[config.mk]
export PLATFORM = ihp-sg13g2
export DESIGN_NAME = fp_normalizer
export DESIGN_NICKNAME = d
export VERILOG_FILES = /design/src/rtl/fp_pkg.sv /design/src/rtl/fp_normalizer_norm_step.sv /design/src/rtl/fp_normalizer.sv
export SDC_FILE = /design/constraint.sdc
export NUM_CORES = 1
export LEC_CHECK = 0
export BUFFER_PORTS_ARGS = -buffer_cell sg13g2_buf_2
export CAP_MARGIN = 20
export CORE_MARGIN = 18
export CORE_UTILIZATION = 55
export CTS_BUF_LIST = sg13g2_buf_4 sg13g2_buf_8
export CTS_CLUSTER_SIZE = 5
export DETAILED_ROUTE_END_ITERATION = 10
export HOLD_SLACK_MARGIN = 0.12
export PLACE_DENSITY = 0.82
export RECOVER_POWER = 100
export SYNTH_ARGS = -nofsm -noshare
export SYNTH_HDL_FRONTEND = slang
export SYNTH_SLANG_ARGS = --single-unit
[constraint.sdc]
create_clock -name clk -period 1.67 [get_ports clk]
set_input_delay 0.167 -clock clk [delete_from_list [all_inputs] [get_ports clk]]
set_output_delay 0.167 -clock clk [all_outputs]
set_load 0.03 [all_outputs]
[src/rtl/fp_pkg.sv]
// ---------------------------------------------------------------------------
// fp_pkg
// Shared definitions for the floating-point mantissa normalizer: FSM state
// encoding and the coarse left-shift step size.
// Revision: 1.0
// ---------------------------------------------------------------------------
`default_nettype none

package fp_pkg;

  // Normalizer control states
  typedef enum logic [1:0] {
    IDLE  = 2'd0,
    SHIFT = 2'd1,
    DONE  = 2'd2
  } state_e;

  // Shift distance used when the four leading mantissa bits are all clear
  localparam int COARSE_STEP = 4;

endpackage : fp_pkg

`default_nettype wire

[src/rtl/fp_normalizer_norm_step.sv]
// ---------------------------------------------------------------------------
// norm_step
// One combinational normalization step: left-shifts the mantissa by k and
// decrements the exponent by the same k.
// Build option: FP_NORMALIZER_COARSE_SHIFT_EN enables k=4 steps when the
// four leading bits are zero and the exponent can absorb the full step.
// Revision: 1.0
// ---------------------------------------------------------------------------
`default_nettype none

module norm_step
  import fp_pkg::*;
#(
  parameter int WIDTH = 16,
  parameter int EXP_W = 8,
  parameter int SHW   = $clog2(WIDTH)
) (
  input  logic [WIDTH-1:0] mant_i,
  input  logic [EXP_W-1:0] exp_i,
  output logic [WIDTH-1:0] mant_o,
  output logic [EXP_W-1:0] exp_o,
  output logic [SHW-1:0]   k_o
);

  // Choose the step size, then apply it to mantissa and exponent together
  always_comb begin
    k_o = SHW'(1);
`ifdef FP_NORMALIZER_COARSE_SHIFT_EN
    // A 4-bit jump is safe only if none of the intermediate single steps
    // would have stopped: the leading nibble is zero (mantissa stays
    // nonzero, MSB stays clear) and the exponent does not hit zero early.
    if ((mant_i[WIDTH-1 -: COARSE_STEP] == '0) &&
        (exp_i >= EXP_W'(COARSE_STEP))) begin
      k_o = SHW'(COARSE_STEP);
    end
`endif
    mant_o = mant_i << k_o;
    exp_o  = exp_i - EXP_W'(k_o);
  end

endmodule : norm_step

`default_nettype wire

[src/rtl/fp_normalizer.sv]
// ---------------------------------------------------------------------------
// fp_normalizer
// Iterative left-normalizer for an unnormalized mantissa/exponent pair.
// Accepts one operand in IDLE, shifts until the hidden-bit position is set,
// the mantissa is zero, or the exponent reaches zero, then holds the result
// until the consumer takes it.
// Build option: FP_NORMALIZER_COARSE_SHIFT_EN (4-bit coarse stepping).
// Revision: 1.0
// ---------------------------------------------------------------------------
`default_nettype none

module fp_normalizer
  import fp_pkg::*;
#(
  parameter int WIDTH = 16,
  parameter int EXP_W = 8
) (
  input  logic                      clk,
  input  logic                      rst_n,
  input  logic                      in_valid,
  output logic                      in_ready,
  input  logic [WIDTH-1:0]          in_mant,
  input  logic [EXP_W-1:0]          in_exp,
  output logic                      out_valid,
  input  logic                      out_ready,
  output logic [WIDTH-1:0]          out_mant,
  output logic [EXP_W-1:0]          out_exp,
  output logic [$clog2(WIDTH)-1:0]  out_shift,
  output logic                      out_zero,
  output logic                      out_denorm
);

  localparam int SHW = $clog2(WIDTH);

  state_e           state_q, state_d;

  logic [WIDTH-1:0] mant_q, mant_d;
  logic [EXP_W-1:0] exp_q, exp_d;
  logic [SHW-1:0]   shift_q, shift_d;

  logic             out_valid_q, out_valid_d;
  logic [WIDTH-1:0] out_mant_q, out_mant_d;
  logic [EXP_W-1:0] out_exp_q, out_exp_d;
  logic [SHW-1:0]   out_shift_q, out_shift_d;
  logic             out_zero_q, out_zero_d;
  logic             out_denorm_q, out_denorm_d;

  logic [WIDTH-1:0] step_mant;
  logic [EXP_W-1:0] step_exp;
  logic [SHW-1:0]   step_k;

  logic             mant_is_zero;
  logic             stop_shift;
  logic             accept;
  logic             consume;

  norm_step #(
    .WIDTH (WIDTH),
    .EXP_W (EXP_W),
    .SHW   (SHW)
  ) u_step (
    .mant_i (mant_q),
    .exp_i  (exp_q),
    .mant_o (step_mant),
    .exp_o  (step_exp),
    .k_o    (step_k)
  );

  assign mant_is_zero = (mant_q == '0);
  assign stop_shift   = mant_is_zero || mant_q[WIDTH-1] || (exp_q == '0);
  assign in_ready     = (state_q == IDLE);
  assign accept       = in_valid && in_ready;
  assign consume      = out_valid_q && out_ready;

  // FSM state register
  always_ff @(posedge clk or negedge rst_n) begin
    if (!rst_n) begin
      state_q <= IDLE;
    end else begin
      state_q <= state_d;
    end
  end

  // FSM next-state logic
  always_comb begin
    state_d = state_q;
    unique case (state_q)
      IDLE:    if (accept)     state_d = SHIFT;
      SHIFT:   if (stop_shift) state_d = DONE;
      DONE:    if (consume)    state_d = IDLE;
      default:                 state_d = IDLE;
    endcase
  end

  // Working-register and result next-state logic
  always_comb begin
    mant_d       = mant_q;
    exp_d        = exp_q;
    shift_d      = shift_q;
    out_valid_d  = out_valid_q;
    out_mant_d   = out_mant_q;
    out_exp_d    = out_exp_q;
    out_shift_d  = out_shift_q;
    out_zero_d   = out_zero_q;
    out_denorm_d = out_denorm_q;

    unique case (state_q)
      IDLE: begin
        if (accept) begin
          mant_d  = in_mant;
          exp_d   = in_exp;
          shift_d = '0;
        end
      end
      SHIFT: begin
        if (!stop_shift) begin
          mant_d  = step_mant;
          exp_d   = step_exp;
          shift_d = shift_q + step_k;
        end
      end
      DONE: begin
        // First DONE cycle publishes the result; later cycles only hold it
        if (!out_valid_q) begin
          out_valid_d  = 1'b1;
          out_mant_d   = mant_q;
          out_exp_d    = mant_is_zero ? '0 : exp_q;
          out_shift_d  = shift_q;
          out_zero_d   = mant_is_zero;
          out_denorm_d = !mant_is_zero && !mant_q[WIDTH-1];
        end else if (out_ready) begin
          out_valid_d  = 1'b0;
        end
      end
      default: begin
        out_valid_d = 1'b0;
      end
    endcase
  end

  // Working and result registers; reset discards any in-flight operand
  always_ff @(posedge clk or negedge rst_n) begin
    if (!rst_n) begin
      mant_q       <= '0;
      exp_q        <= '0;
      shift_q      <= '0;
      out_valid_q  <= 1'b0;
      out_mant_q   <= '0;
      out_exp_q    <= '0;
      out_shift_q  <= '0;
      out_zero_q   <= 1'b0;
      out_denorm_q <= 1'b0;
    end else begin
      mant_q       <= mant_d;
      exp_q        <= exp_d;
      shift_q      <= shift_d;
      out_valid_q  <= out_valid_d;
      out_mant_q   <= out_mant_d;
      out_exp_q    <= out_exp_d;
      out_shift_q  <= out_shift_d;
      out_zero_q   <= out_zero_d;
      out_denorm_q <= out_denorm_d;
    end
  end

  assign out_valid  = out_valid_q;
  assign out_mant   = out_mant_q;
  assign out_exp    = out_exp_q;
  assign out_shift  = out_shift_q;
  assign out_zero   = out_zero_q;
  assign out_denorm = out_denorm_q;

endmodule : fp_normalizer

`default_nettype wire

[ihp-sg13g2_excerpts/config.mk]
# Some lines of ihp-sg13g2/config.mk
# A value set with ?= is a default, which the design's own settings replace.
export DONT_USE_CELLS += \
sg13g2_lgcp_1 \
sg13g2_sighold \
sg13g2_slgcp_1 \
sg13g2_dfrbp_2
export MIN_ROUTING_LAYER    ?= Metal2
export MAX_ROUTING_LAYER    ?= Metal5
[ihp-sg13g2_excerpts/tech.lef]
# Some lines of ihp-sg13g2/lef/sg13g2_tech.lef
LAYER Metal2
  TYPE ROUTING ;
  DIRECTION VERTICAL ;
  PITCH 0.48 ;
  WIDTH 0.20 ;
END Metal2
LAYER Metal3
  TYPE ROUTING ;
  DIRECTION HORIZONTAL ;
  PITCH 0.42 ;
  WIDTH 0.20 ;
END Metal3
LAYER Metal4
  TYPE ROUTING ;
  DIRECTION VERTICAL ;
  PITCH 0.48 ;
  WIDTH 0.20 ;
END Metal4
LAYER Metal5
  TYPE ROUTING ;
  DIRECTION HORIZONTAL ;
  PITCH 0.42 ;
  WIDTH 0.20 ;
END Metal5
# Some lines of ihp-sg13g2/lef/sg13g2_stdcell.lef
SITE CoreSite
  CLASS CORE ;
  SIZE 0.48 BY 3.78 ;
END CoreSite
[ihp-sg13g2_excerpts/setRC.tcl]
# Some lines of ihp-sg13g2/setRC.tcl
# Resistance in kohm and capacitance in pF, per um of wire. Final timing uses extracted values instead.
set_layer_rc -layer Metal2 -resistance 2.53519E-03 -capacitance 1.69121E-04
set_layer_rc -layer Metal3 -resistance 1.54329E-03 -capacitance 1.82832E-04
set_layer_rc -layer Metal4 -resistance 6.31424E-04 -capacitance 1.66454E-04
set_layer_rc -layer Metal5 -resistance 6.84051E-04 -capacitance 8.57431E-05
set_wire_rc -signal -resistance 2.07259E-03 -capacitance 1.73072E-04
set_wire_rc -clock -resistance 2.48603E-03 -capacitance 1.44812E-04
[ihp-sg13g2_excerpts/cells.lib]
/* An excerpt, not the whole library; the values are those that the flow read. It holds, for a
   selection of cell families, the type with the most instances after synthesis of run 1. Some cells
   of the worst setup path after synthesis of run 1 are included. Delay tables are given for some
   arcs of that path. Everything else is left out. */
/* ihp-sg13g2/lib/sg13g2_stdcell_typ_1p20V_25C.lib */
library (sg13g2_stdcell_typ_1p20V_25C) {
  delay_model : table_lookup;
  capacitive_load_unit (1,pf);
  leakage_power_unit : "1pW";
  time_unit : "1ns";
  voltage_unit : "1V";
  input_threshold_pct_fall : 50;
  input_threshold_pct_rise : 50;
  nom_temperature : 25;
  nom_voltage : 1.2;
  output_threshold_pct_fall : 50;
  output_threshold_pct_rise : 50;
  slew_lower_threshold_pct_fall : 20;
  slew_lower_threshold_pct_rise : 20;
  slew_upper_threshold_pct_fall : 80;
  slew_upper_threshold_pct_rise : 80;
  operating_conditions (sg13g2_stdcell_typ_1p20V_25C) {
    process : 1;
    temperature : 25;
    voltage : 1.2;
  }
  lu_table_template (TIMING_DELAY_7x7ds1) {
    variable_1 : input_net_transition;
    variable_2 : total_output_net_capacitance;
  }
  cell (sg13g2_a22oi_1) {
    area : 10.8486;
    cell_leakage_power : 138.865;
    pin (Y) {
      direction : "output";
      function : "!((A1*A2)+(B1*B2))";
    }
    pin (A1) {
      direction : "input";
      capacitance : 0.00310361;
      rise_capacitance : 0.00308057;
      fall_capacitance : 0.00312665;
    }
    pin (A2) {
      direction : "input";
      capacitance : 0.00309569;
      rise_capacitance : 0.00314706;
      fall_capacitance : 0.00304433;
    }
    pin (B1) {
      direction : "input";
      capacitance : 0.00303787;
      rise_capacitance : 0.00317505;
      fall_capacitance : 0.0029007;
    }
    pin (B2) {
      direction : "input";
      capacitance : 0.00301539;
      rise_capacitance : 0.00307879;
      fall_capacitance : 0.002952;
    }
  }
  cell (sg13g2_dfrbpq_1) {
    area : 48.9888;
    cell_leakage_power : 510.516;
    pin (Q) {
      direction : "output";
      function : "IQ";
      timing () {
        related_pin : "CLK";
        timing_sense : non_unate;
        timing_type : rising_edge;
        cell_fall (TIMING_DELAY_7x7ds1) {
          index_1 ("0.0186, 0.0966, 0.174, 0.3294, 0.6408, 1.263, 2.5074");
          index_2 ("0.001, 0.0234, 0.039, 0.0648, 0.108, 0.18, 0.3");
          values ( \
            "0.154285, 0.209118, 0.243731, 0.300859, 0.396453, 0.555453, 0.820278", \
            "0.191894, 0.246853, 0.281603, 0.338701, 0.434144, 0.593605, 0.857955", \
            "0.217177, 0.272107, 0.306819, 0.363899, 0.459339, 0.618299, 0.883161", \
            "0.253708, 0.308658, 0.343414, 0.400468, 0.495945, 0.654813, 0.919667", \
            "0.304544, 0.359502, 0.394272, 0.451322, 0.546755, 0.705678, 0.97054", \
            "0.373717, 0.428682, 0.463415, 0.520528, 0.615938, 0.774976, 1.03977", \
            "0.460282, 0.51517, 0.549932, 0.607023, 0.702482, 0.861511, 1.12629" \
          );
        }
      }
    }
    pin (CLK) {
      direction : "input";
      capacitance : 0.00276968;
      rise_capacitance : 0.00296935;
      fall_capacitance : 0.00253673;
    }
    pin (D) {
      direction : "input";
      capacitance : 0.00141962;
      rise_capacitance : 0.00140953;
      fall_capacitance : 0.00142972;
    }
    pin (RESET_B) {
      direction : "input";
      capacitance : 0.00508666;
      rise_capacitance : 0.00509659;
      fall_capacitance : 0.00507838;
    }
    ff (IQ,IQN) {
      clear : "RESET_B'";
      clocked_on : "CLK";
      next_state : "D";
    }
  }
  cell (sg13g2_inv_1) {
    area : 5.4432;
    cell_leakage_power : 63.0032;
    pin (Y) {
      direction : "output";
      function : "!(A)";
    }
    pin (A) {
      direction : "input";
      capacitance : 0.00286745;
      rise_capacitance : 0.0029192;
      fall_capacitance : 0.00281571;
    }
  }
  cell (sg13g2_mux2_1) {
    area : 18.144;
    cell_leakage_power : 246.339;
    pin (X) {
      direction : "output";
      function : "(!S*A0)+(S*A1)";
    }
    pin (A0) {
      direction : "input";
      capacitance : 0.00278055;
      rise_capacitance : 0.00282301;
      fall_capacitance : 0.00273808;
    }
    pin (A1) {
      direction : "input";
      capacitance : 0.00288461;
      rise_capacitance : 0.0029269;
      fall_capacitance : 0.00284232;
    }
    pin (S) {
      direction : "input";
      capacitance : 0.00505031;
      rise_capacitance : 0.00509659;
      fall_capacitance : 0.00500403;
    }
  }
  cell (sg13g2_nor2_2) {
    area : 10.8864;
    pin (Y) {
      direction : "output";
      function : "!(A+B)";
      timing () {
        related_pin : "A";
        timing_sense : negative_unate;
        timing_type : combinational;
        cell_fall (TIMING_DELAY_7x7ds1) {
          index_1 ("0.0186, 0.0966, 0.174, 0.3294, 0.6408, 1.263, 2.5074");
          index_2 ("0.001, 0.0234, 0.039, 0.0648, 0.108, 0.18, 0.3");
          values ( \
            "0.0236448, 0.0508169, 0.0683908, 0.097183, 0.145152, 0.224997, 0.357875", \
            "0.0488899, 0.091966, 0.11369, 0.145627, 0.195128, 0.275196, 0.407952", \
            "0.0630889, 0.119788, 0.147083, 0.184969, 0.24015, 0.323685, 0.457255", \
            "0.0821447, 0.160538, 0.196736, 0.246165, 0.313683, 0.409898, 0.552432", \
            "0.107761, 0.21851, 0.269656, 0.336558, 0.427792, 0.549322, 0.718819", \
            "0.140389, 0.295625, 0.369342, 0.466302, 0.592059, 0.759088, 0.979223", \
            "0.180284, 0.392225, 0.497334, 0.637543, 0.821696, 1.05597, 1.36156" \
          );
        }
      }
    }
    pin (A) {
      direction : "input";
      capacitance : 0.00580332;
      rise_capacitance : 0.0057576;
      fall_capacitance : 0.00584904;
    }
    pin (B) {
      direction : "input";
      capacitance : 0.00560432;
      rise_capacitance : 0.00575112;
      fall_capacitance : 0.00545751;
    }
  }
  cell (sg13g2_o21ai_1) {
    area : 9.072;
    cell_leakage_power : 126.64;
    pin (Y) {
      direction : "output";
      function : "!((A1+A2)*B1)";
    }
    pin (A1) {
      direction : "input";
      capacitance : 0.00337155;
      rise_capacitance : 0.00346418;
      fall_capacitance : 0.00327892;
    }
    pin (A2) {
      direction : "input";
      capacitance : 0.0033406;
      rise_capacitance : 0.00352754;
      fall_capacitance : 0.00315366;
    }
    pin (B1) {
      direction : "input";
      capacitance : 0.00320963;
      rise_capacitance : 0.00329962;
      fall_capacitance : 0.00311964;
    }
  }
}
# Cells and area after synthesis of run 1, for the excerpt's cell types
# synth_cell_usage
cell	count	total_area_um2
dfrbpq_1	61	2988.3
mux2_1	51	925.3
o21ai_1	15	136.1
a22oi_1	14	151.9
inv_1	14	76.2
nor2_2	1	10.9
other types (24)	79	802.0
all cells	235	5090.7

# Slew, load and delay along the worst setup path after synthesis of run 1
# Ideal clock, no wire load.
# synth_launch
path_type	register -> register
launch_clock_arrival_ns	0.0000
# synth_arcs
cell	pins	edges	in_slew_ns	fanout	output_load_pF	cell_delay_ns	out_arrival_ns
dfrbpq_1	CLK -> Q	rise -> fall	0.0000	6	0.0171	0.1848	0.1848
nor2_1	A -> Y	fall -> rise	0.0607	3	0.0357	0.2606	0.4453
and2_1	B -> X	rise -> rise	0.3062	1	0.0023	0.1529	0.5982
buf_1	A -> X	rise -> rise	0.0317	6	0.0210	0.1140	0.7123
nor2_2	A -> Y	rise -> fall	0.0944	6	0.0270	0.0957	0.8080
inv_4	A -> Y	fall -> rise	0.0951	2	0.0174	0.0477	0.8557
buf_8	A -> X	rise -> rise	0.0385	10	0.0510	0.0851	0.9408
mux2_1	S -> X	rise -> fall	0.0393	1	0.0014	0.1487	1.0896
# synth_path_end
t_arrival_ns	1.0896
required_ns	1.5479
slack_ns	0.4584

==> results of run 1 <==
==> path summary, 6_finish.rpt <==
kind                           endpoint  cells after the start          from
min in group asynchronous  out_shift[3]                      2         rst_n
setup / recovery             mant_q[14]                      7     mant_q[2]
max in group asynchronous   out_mant[5]                      3         rst_n
setup reg to reg             mant_q[14]                      7     mant_q[2]
hold / removal                mant_q[8]                      3    in_mant[8]
hold reg to reg            out_shift[2]                      2  out_shift[2]
==> power by group through the flow <==
stage | clock network, W | registers [W] | logic, W
after global placement | 0 | 0.00329 | 0.00192
after floorplan | 0 | 0.00353 | 0.00115
after global routing | 0.00121 | 0.00338 | 0.00213
after detailed placement | 0 | 0.00332 | 0.00195
final | 0.00113 | 0.00331 | 0.00196
after CTS | 0.00114 | 0.00330 | 0.00200
==> cell usage in the layout, fill, tap and decap left out, drive strengths merged, types with 2 or more instances in the layout <==
| master | synthesis | layout |
|---|---|---|
| inv | 15 | 18 |
| buf | 13 | 103 |
| nor2b | 2 | 2 |
| or2 | 2 | 2 |
| nand2 | 7 | 7 |
| o21ai | 15 | 15 |
| a221oi | 3 | 3 |
| a21oi | 9 | 9 |
| dfrbpq | 61 | 61 |
| or4 | 3 | 3 |
| dlygate4sd3 | 0 | 20 |
| nor2 | 9 | 9 |
| a22oi | 14 | 14 |
| mux2 | 51 | 51 |
| nor4 | 7 | 7 |
| nor3 | 6 | 6 |
| nand2b | 2 | 2 |
| and2 | 6 | 6 |
| nand3 | 5 | 5 |
==> cells by family (layout without fill, tap and decap cells) <==
kind of cell | count (synthesis) | after routing | synth area share [%]
buffers and inverters | 28 | 141 | 4.384
DFF | 61 | 61 | 58.70
and+or+nand+nor | 52 | 52 | 10.09
xor gates and xnor gates | 1 | 1 | 0.2851
muxes | 51 | 51 | 18.18
AOI/OAI and AO/OA | 42 | 42 | 8.365
==> worst max-delay path, delay by kind of cell, from the launching register on <==
family,cells,cell delay [ns]
buffers and inverters,2,0.30
and+or+nand+nor,4,0.74
DFF,1,0.21
muxes,1,0.19
==> layout make-up <==
type                            instances  area, um2
Multi-Input combinational cell        146       1880
Timing Repair Buffer                  106      997.9
Fill cell                             398       2665
Inverter                               15      87.09
Sequential cell                        61       2988
Clock buffer                           17      391.9
Clock inverter                          3      16.33
==> routing by layer <==
| layer | vias to the layer above | global-route usage (%) | part of all wire [%] |
|---|---|---|---|
| Metal2 | 1050 | 23.23 | 53 |
| Metal4 | 3 | 0.5167 | 7.0 |
| Metal3 | 104 | 11.73 | 39 |
| Metal1 | 1123 | - | - |
| Metal5 | - | 0 | 0.22 |
==> through the flow <==
step | util [%] | area [um2] | total power [W] | setup slack (ns)
after floorplan | - | 5091 | 0.004680 | 0.4584
after global placement | 63.00 | 5686 | 0.005217 | 0.2801
after detailed placement | 63.00 | 5686 | 0.005274 | 0.2271
after CTS | 70.95 | 6405 | 0.006448 | 0.2061
after global routing | 70.47 | 6361 | 0.006721 | 0.01471
final | 70.47 | 6361 | 0.006395 | 0.1153
==> registers in the layout, indices dropped and copies added (netlist names) <==
name,flops
state_q,2
out_valid,1
shift_q,4
out_shift,4
exp_q,8
mant_q,16
out_exp,8
out_mant,16
out_zero,1
out_denorm,1
==> repair_timing <==
action / CTS / global route
hold buffers: 19 / 1
setup endpoints to repair: 0 / 0
endpoints found under the hold margin: 20 / 1
==> flow_metrics.py, run 1 <==
metrics = {
    "synthesis": {
        "synth_most_common_cell": "dfrbpq_1",
        "ys_ff_latch": 61,
        "synth_warnings": 1,
        "yosysTopAreaCell": "dfrbpq_1",
        "netlist_area_um2": 5091,
        "syn_inst": 235,
        "synth_seq_area_share_pct": 58.70,
        "avgSynthCellArea_um2": 21.66,
        "synth_nets": 263,
        "yosysTopAreaCellShare_pct": 58.70,
        "ys_types": 30,
        "netlist_top_cells_count": "dfrbpq_1, mux2_1, o21ai_1",
        "ys.flop_type": "dfrbpq_1",
        "ys_top_cells_by_area": "dfrbpq_1, mux2_1, a22oi_1",
    },
    "clock_network": {
        "cts_resized": 0,
        "root_buffer": "buf_4",
        "cts_buffers": 17,
        "clock_path_buffers": 2,
        "postCtsSetupBuffers": 0,
        "cts_tree": "done",
        "cts_sinks": 61,
        "insertion_delay_ns": 0.33,
        "htreeDepth": 4,
        "path_clk_slew_ns": 0.03,
    },
    "power": {
        "p_clk_share_pct": 17.6,
        "ir_drop_mv": 7.221,
        "power_density_nw_per_um2": 1005,
        "p_int_w": 0.004552,
        "p_leak_nw": 215.2,
        "power_frac_seq_pct": 51.8,
        "swShare_pct": 28.82,
        "combPwrFrac_pct": 30.6,
        "power.switching_w": 0.001843,
    },
    "hold_path": {
        "holdCritPathClass": "in -> reg",
    },
    "sta": {
        "whs_ns": 0.1444,
        "final.min_clock_period_ns": 1.555,
        "rsz0062_at_grt": "false",
        "finalSetupViolations": 0,
        "fin_tns_setup_ns": 0,
        "drv_fanout": 1,
        "fin_crit_sh_pct": 93.09,
        "finalHoldViolCount": 0,
        "clock_skew_ns": 0.008075,
        "slew_viol_final": 0,
        "timing.fmax_mhz": 643.2,
        "max-slew-margin-rel_pct": 84.45,
        "tightest_slew_ns": 0.3899,
    },
    "routing": {
        "viasPerCell": 6.552,
        "wl_per_cell_um": 29.60,
        "wl_metal2_um": 5489,
        "vias": 2280,
        "metal3WireLength_um": 4067,
        "wirelength_um": 10300,
        "drtIter0Drc": 164,
        "route.antenna.remaining_nets": 0,
        "drc": 0,
        "first_pass_iters": 4,
        "wl_metal4_um": 719,
    },
    "floorplanning": {
        "n_tap_cell": 0,
        "dieHeight_um": 132.2,
        "row_count": 25,
        "core_um2": 9027,
        "die_x_um": 132.2,
        "initial_core_util_pct": 56.40,
        "die_area_um2": 17480,
        "io_pins": 60,
    },
    "critical_path": {
        "cp_slowest_cell": "and4_1",
        "required_ns": 1.87,
        "crit_type": "reg -> reg",
        "critPathArrivalTime_ns": 1.76,
        "max_stage_delay_ns": 0.29,
        "critPathMaxFanout": 8,
        "start_kind": "flip-flop",
        "rrSetupSlack_ns": 0.12,
        "cp-end-kind": "flip-flop",
        "path_cells": "nor4_1 -> and4_1 -> nor4_2 -> nor2_2 -> inv_4 -> buf_1 -> mux2_1",
    },
    "global_route": {
        "grt.overflow.total": 0,
        "grt_max_degree": 17,
        "antenna_found_initial": 0,
        "grt_pass1_vias": 2322,
        "grt_first_pass_wirelength_um": 16040,
        "grt_usage_pct": 8.468,
    },
    "placed_design": {
        "dp_hpwl_um": 7137,
        "portBuffers": 59,
        "gp_congestion": 0.5091,
        "dp.cells": 308,
    },
    "flow_run": {
        "cap_violations": 0,
    },
    "status": {
        "status": "finished with violations",
        "violations": "fanout limit",
    },
    "layout": {
        "syn2layout_area_growth_pct": 24.95,
        "diodes": 0,
        "finalNonFillerCells": 348,
        "layout.nets": 375,
        "drive_above_1_share_pct": 13.79,
    },
}
No activity file was read; power rests on OpenSTA's default activity.
==> run 2: changes to the inputs <==
--- a/config.mk
+++ b/config.mk
@@ -15,6 +15,7 @@
 export HOLD_SLACK_MARGIN = 0.12
 export PLACE_DENSITY = 0.82
 export RECOVER_POWER = 100
+export SETUP_SLACK_MARGIN = 0.4
 export SYNTH_ARGS = -nofsm -noshare
 export SYNTH_HDL_FRONTEND = slang
 export SYNTH_SLANG_ARGS = --single-unit
==> run 2 against run 1 <==
The flow still finishes with violations (fanout limit). First-iteration DRC count is 23% lower. Sequential share of layout area is 0.56 points lower. Register-to-register slack gained 0.21 ns. Wire length down 2.5%. Final area rose by 1.6%. Critical path type unchanged. Highest routed layer is now Metal4.
==> flow_metrics.py, run 2 (synthesized netlist as in run 1, its figures left out) <==
metrics = {
    "sta": {
        "rsz0062_at_grt": "false",
        "timing.fmax_mhz": 745.9,
        "fin_crit_sh_pct": 80.28,
        "max-slew-margin-rel_pct": 84.91,
        "slew_viol_final": 0,
        "clock_skew_ns": 0.003592,
        "final.min_clock_period_ns": 1.341,
        "tightest_slew_ns": 0.3785,
        "finalHoldViolCount": 0,
        "fin_tns_setup_ns": 0,
        "finalSetupViolations": 0,
        "drv_fanout": 1,
    },
    "critical_path": {
        "required_ns": 1.85,
        "cp-end-kind": "flip-flop",
        "rrSetupSlack_ns": 0.33,
        "crit_path_frequent_cell": "nor4_1",
        "crit_type": "reg -> reg",
        "crit_buf_inv": 2,
        "critPathMaxFanout": 7,
        "critPathArrivalTime_ns": 1.53,
        "crit_family": "simple AND/OR/NAND/NOR gates",
        "max_stage_delay_ns": 0.25,
        "cp_slowest_cell": "and4_1",
        "start_kind": "flip-flop",
        "path_cells": "nor4_1 -> and4_1 -> nor4_1 -> nor2_1 -> inv_4 -> buf_2 -> a221oi_1",
    },
    "routing": {
        "wl_metal2_um": 5508,
        "drtIter0Drc": 126,
        "wl_metal4_um": 476,
        "wirelength_um": 10040,
        "viasPerCell": 6.315,
        "metal3WireLength_um": 4056,
        "wl_per_cell_um": 27.97,
        "drc": 0,
        "first_pass_iters": 4,
        "route.antenna.remaining_nets": 0,
        "vias": 2267,
    },
    "layout": {
        "multi_input_area_um2": 1871,
        "diodes": 0,
        "post-route-util_pct": 71.62,
        "layout_commonest_cell": "buf_1",
        "syn2layout_area_growth_pct": 26.98,
        "drive_above_1_share_pct": 15.88,
        "regArea_um2": 3001,
        "layout.nets": 386,
        "fillCellCount": 382,
        "layout_common_cells": "buf_1, dfrbpq_1, mux2_1",
    },
    "placed_design": {
        "gp_congestion": 0.5091,
        "dp_hpwl_um": 7137,
        "portBuffers": 59,
    },
    "clock_network": {
        "cts_sinks": 61,
        "insertion_delay_ns": 0.33,
        "path_clk_slew_ns": 0.03,
        "cts_tree": "done",
        "htreeDepth": 4,
        "clock_path_buffers": 2,
        "root_buffer": "buf_4",
        "cts_buffers": 17,
    },
    "hold_path": {
        "holdCritPathClass": "in -> reg",
    },
    "status": {
        "status": "finished with violations",
        "violations": "fanout limit",
    },
    "power": {
        "p_leak_nw": 211.9,
        "power_frac_seq_pct": 51.5,
        "p_clk_share_pct": 17.7,
        "ir_drop_mv": 8.109,
        "power.switching_w": 0.001833,
        "p_int_w": 0.004603,
        "power_density_nw_per_um2": 995.6,
        "swShare_pct": 28.48,
        "combPwrFrac_pct": 30.8,
    },
    "floorplanning": {
        "die_x_um": 132.2,
        "initial_core_util_pct": 56.40,
        "dieHeight_um": 132.2,
        "die_area_um2": 17480,
        "core_um2": 9027,
        "row_count": 25,
        "n_tap_cell": 0,
        "io_pins": 60,
    },
    "global_route": {
        "grt_pass1_vias": 2288,
        "antenna_found_initial": 0,
        "grt_first_pass_wirelength_um": 15680,
        "grt.overflow.total": 0,
        "grt_max_degree": 17,
        "grt_usage_pct": 8.293,
    },
    "flow_run": {
        "cap_violations": 0,
    },
}
run 2: path summary, 6_finish.rpt:
path	startpoint	end	cells past startpoint
max	mant_q[9]	exp_q[1]	7
min	in_mant[8]	mant_q[8]	3
max reg2reg	mant_q[9]	exp_q[1]	7
min reg2reg	out_shift[2]	out_shift[2]	2
max in group asynchronous	rst_n	out_valid	3
min in group asynchronous	rst_n	exp_q[3]	2
run 2: per-layer routing:
layer	vias up	GRT usage, %	part of all wire, %
Metal3	100	11.38	40
Metal2	1025	23.20	55
Metal5	-	0	0
Metal1	1142	-	-
Metal4	0	0.1904	4.7
run 2: metrics by stage:
step | setup WS (ns) | instance area (um2) | cells | hold WS, ns | total power [W]
after floorplan | 0.4584 | 5091 | 235 | 0.2640 | 0.004680
after detailed placement | 0.2271 | 5686 | 308 | 0.2831 | 0.005274
after global placement | 0.2801 | 5686 | 308 | 0.2717 | 0.005217
after CTS | 0.4045 | 6430 | 350 | 0.1222 | 0.006461
after global routing | 0.2050 | 6465 | 359 | 0.1211 | 0.006772
final | 0.3293 | 6465 | 359 | 0.1401 | 0.006436
run 2: cell type report:
type,count,area share [%]
Inverter,15,1.347
Sequential cell,61,46.42
Multi-Input combinational cell,146,28.94
Clock buffer,17,6.062
Clock inverter,3,0.2526
Timing Repair Buffer,117,16.98
run 2: worst register-to-register path, delay by kind of cell, from the launching register on:
kind	cells	stage delay, ns
AOI/OAI and AO/OA	1	0.15
buffers and inverters	2	0.19
DFF	1	0.20
and+or+nand+nor	4	0.65
run 2: power groups by stage:
stage | registers (W) | clock network, W | logic, W
final | 0.00332 | 0.00114 | 0.00198
after global routing | 0.00340 | 0.00121 | 0.00216
after CTS | 0.00330 | 0.00114 | 0.00202
after detailed placement | 0.00332 | 0 | 0.00195
after global placement | 0.00329 | 0 | 0.00192
after floorplan | 0.00353 | 0 | 0.00115
run 2: what timing repair did:
action	CTS	global route
endpoints found under the hold margin	20	2
gates resized for setup	2	15
endpoints found under the setup margin	19	31
pin swaps	4	5
hold buffers	19	2
setup buffers	3	7
==> run 3: changes to the inputs <==
==> constraint.sdc (replaced) <==
create_clock -name clk -period 1.3 [get_ports clk]
set_input_delay 0.13 -clock clk [delete_from_list [all_inputs] [get_ports clk]]
set_output_delay 0.13 -clock clk [all_outputs]
set_load 0.03 [all_outputs]
==> run 3 against run 2 <==
The run still ends with fanout limit unresolved. Critical endpoint is now out_exp[6]. Sequential power rose by 29%. Die area did not move. Sequential share of layout area fell by 5.7 points. Worst setup slack got worse by 0.29 ns. Global-route usage rose by 1.1 points. Combinational power rose by 83%. Utilization rose by 11 points. Largest power group unchanged.
==> flow_metrics.py, run 3 (synthesized netlist as in run 1, its figures left out) <==
metrics = {
    "clock_network": {
        "insertion_delay_ns": 0.33,
        "cts_buffers": 17,
        "htreeDepth": 4,
        "root_buffer": "buf_4",
        "cts_tree": "done",
        "cts_sinks": 61,
        "clock_path_buffers": 2,
        "path_clk_slew_ns": 0.03,
    },
    "power": {
        "power_density_nw_per_um2": 1269,
        "combPwrFrac_pct": 38.4,
        "power.total_w": 0.009446,
        "p_clk_share_pct": 16.2,
        "p_int_w": 0.006576,
        "power.switching_w": 0.002870,
        "power_frac_seq_pct": 45.4,
        "swShare_pct": 30.38,
        "p_leak_nw": 181.8,
        "ir_drop_mv": 11.19,
    },
    "floorplanning": {
        "io_pins": 60,
        "die_area_um2": 17480,
        "die_x_um": 132.2,
        "row_count": 25,
        "dieHeight_um": 132.2,
        "core_um2": 9027,
        "initial_core_util_pct": 56.40,
        "n_tap_cell": 0,
    },
    "placed_design": {
        "gp_congestion": 0.4889,
        "post-place-ws_ns": 0.08394,
        "portBuffers": 59,
        "dp.cells": 317,
        "dp_hpwl_um": 6974,
    },
    "sta": {
        "worst_slack_ns": 0.04120,
        "finalHoldViolCount": 0,
        "drv_fanout": 1,
        "slew_viol_final": 0,
        "finalSetupViolations": 0,
        "whs_ns": 0.1747,
        "tightest_slew_ns": 0.2841,
        "fin_crit_sh_pct": 96.83,
        "final.min_clock_period_ns": 1.259,
        "clock_skew_ns": 0.004505,
        "timing.fmax_mhz": 794.4,
        "rsz0062_at_grt": "true",
        "max-slew-margin-rel_pct": 88.67,
    },
    "critical_path": {
        "max_stage_delay_ns": 0.24,
        "cp_slowest_cell": "dfrbpq_1",
        "rrSetupSlack_ns": 0.04,
        "startpoint": "state_q[1]",
        "critPathMaxFanout": 8,
        "start_kind": "flip-flop",
        "path_cells": "buf_1 -> nand3b_1 -> buf_1 -> buf_1 -> buf_8 -> buf_16 -> a22oi_1 -> inv_1",
        "crit_path_frequent_cell": "buf_1",
        "cp-end-kind": "flip-flop",
        "r2r_cells": 8,
        "crit_type": "reg -> reg",
        "r2r-end": "out_exp[6]",
        "rr_startpoint": "state_q[1]",
        "required_ns": 1.52,
        "critPathArrivalTime_ns": 1.48,
    },
    "global_route": {
        "grt_max_degree": 17,
        "grt.overflow.total": 0,
        "grt_first_pass_wirelength_um": 17760,
        "grt_pass1_vias": 2586,
        "antenna_found_initial": 0,
        "grt_usage_pct": 9.390,
    },
    "hold_path": {
        "holdCritPathClass": "in -> reg",
        "whs_endpoint": "mant_q[0]",
        "hp-start": "in_valid",
        "holdPathStages": 4,
    },
    "layout": {
        "fillCellCount": 274,
        "layout.nets": 431,
        "post-route-util_pct": 82.45,
        "syn2layout_area_growth_pct": 46.19,
        "finalNonFillerCells": 414,
        "multi_input_area_um2": 1956,
        "layout_commonest_cell": "buf_1",
        "diodes": 0,
        "layout_common_cells": "buf_1, mux2_1, dfrbpq_1",
        "regArea_um2": 3028,
        "drive_above_1_share_pct": 26.33,
    },
    "routing": {
        "first_pass_iters": 5,
        "wl_metal2_um": 7182,
        "vias": 2807,
        "wirelength_um": 13900,
        "route.antenna.remaining_nets": 0,
        "wl_metal4_um": 1375,
        "drtIter0Drc": 289,
        "metal3WireLength_um": 5296,
        "wl_per_cell_um": 33.57,
        "viasPerCell": 6.780,
        "drc": 0,
    },
    "flow_run": {
        "cap_violations": 0,
    },
    "status": {
        "violations": "fanout limit",
        "status": "finished with violations",
    },
}
[run 3: changes by cell type in the layout (fill, tap and decap cells not counted), sizes merged]
cell,previous run,this run
inv,18,28
dlygate4sd3,21,26
buf,113,153
[run 3: stage by stage]
step | setup TNS, ns | instance area, um2
2_1_floorplan | 0 | 5166
3_3_place_gp | 0 | 5802
3_5_place_dp | 0 | 5802
4_1_cts | 0 | 7063
5_1_grt | -0.02458 | 7443
6_report | 0 | 7443
[run 3: repair_timing]
item,4_1_cts,5_1_grt
endpoints found under the setup margin,60,61
hold endpoints to repair,29,0
setup buffers,22,19
hold buffers,26,0
pin swaps,22,11
resized for setup,44,30
[run 3: power by group through the flow]
stage | Combinational [W] | Sequential [W] | Clock, W
after floorplan | 0.00152 | 0.00457 | 0
after global placement | 0.00255 | 0.00425 | 0
after detailed placement | 0.00257 | 0.00428 | 0
after CTS | 0.00305 | 0.00424 | 0.00152
after global routing | 0.00384 | 0.00434 | 0.00164
final | 0.00363 | 0.00429 | 0.00153
[run 3: final cells by class]
type | instances | share of cell area [%]
sequential | 61 | 40.69
clock buffer | 17 | 5.266
multi-input combinational | 146 | 26.28
clock inverter | 13 | 0.9508
inverter | 15 | 1.195
timing repair buffer | 162 | 25.62
[run 3: critical path, delay by kind of cell (launching register included)]
family                 cells  cell delay (ns)
buffers and inverters      6             0.69
flip-flops                 1             0.24
AND/OR/NAND/NOR            1             0.12
AO/OA/AOI/OAI              1             0.09
[run 3: per-layer routing]
metal | track usage [%] | vias up | share of wire (%)
Metal4 | 0.1360 | 10 | 9.9
Metal5 | 0 | - | 0.33
Metal2 | 25.65 | 1335 | 52
Metal1 | - | 1244 | -
Metal3 | 13.41 | 218 | 38
[run 3: worst max-delay path by stage]
stage / slack, ns / cells past startpoint / to
finish: 0.04 / 8 / out_exp[6]
floorplan: 0.14 / 8 / exp_q[1]
detailed placement: 0.08 / 7 / mant_q[12]
global placement: 0.13 / 7 / mant_q[14]
CTS: 0.18 / 6 / exp_q[7]
global route: -0.02 / 8 / out_exp[6]
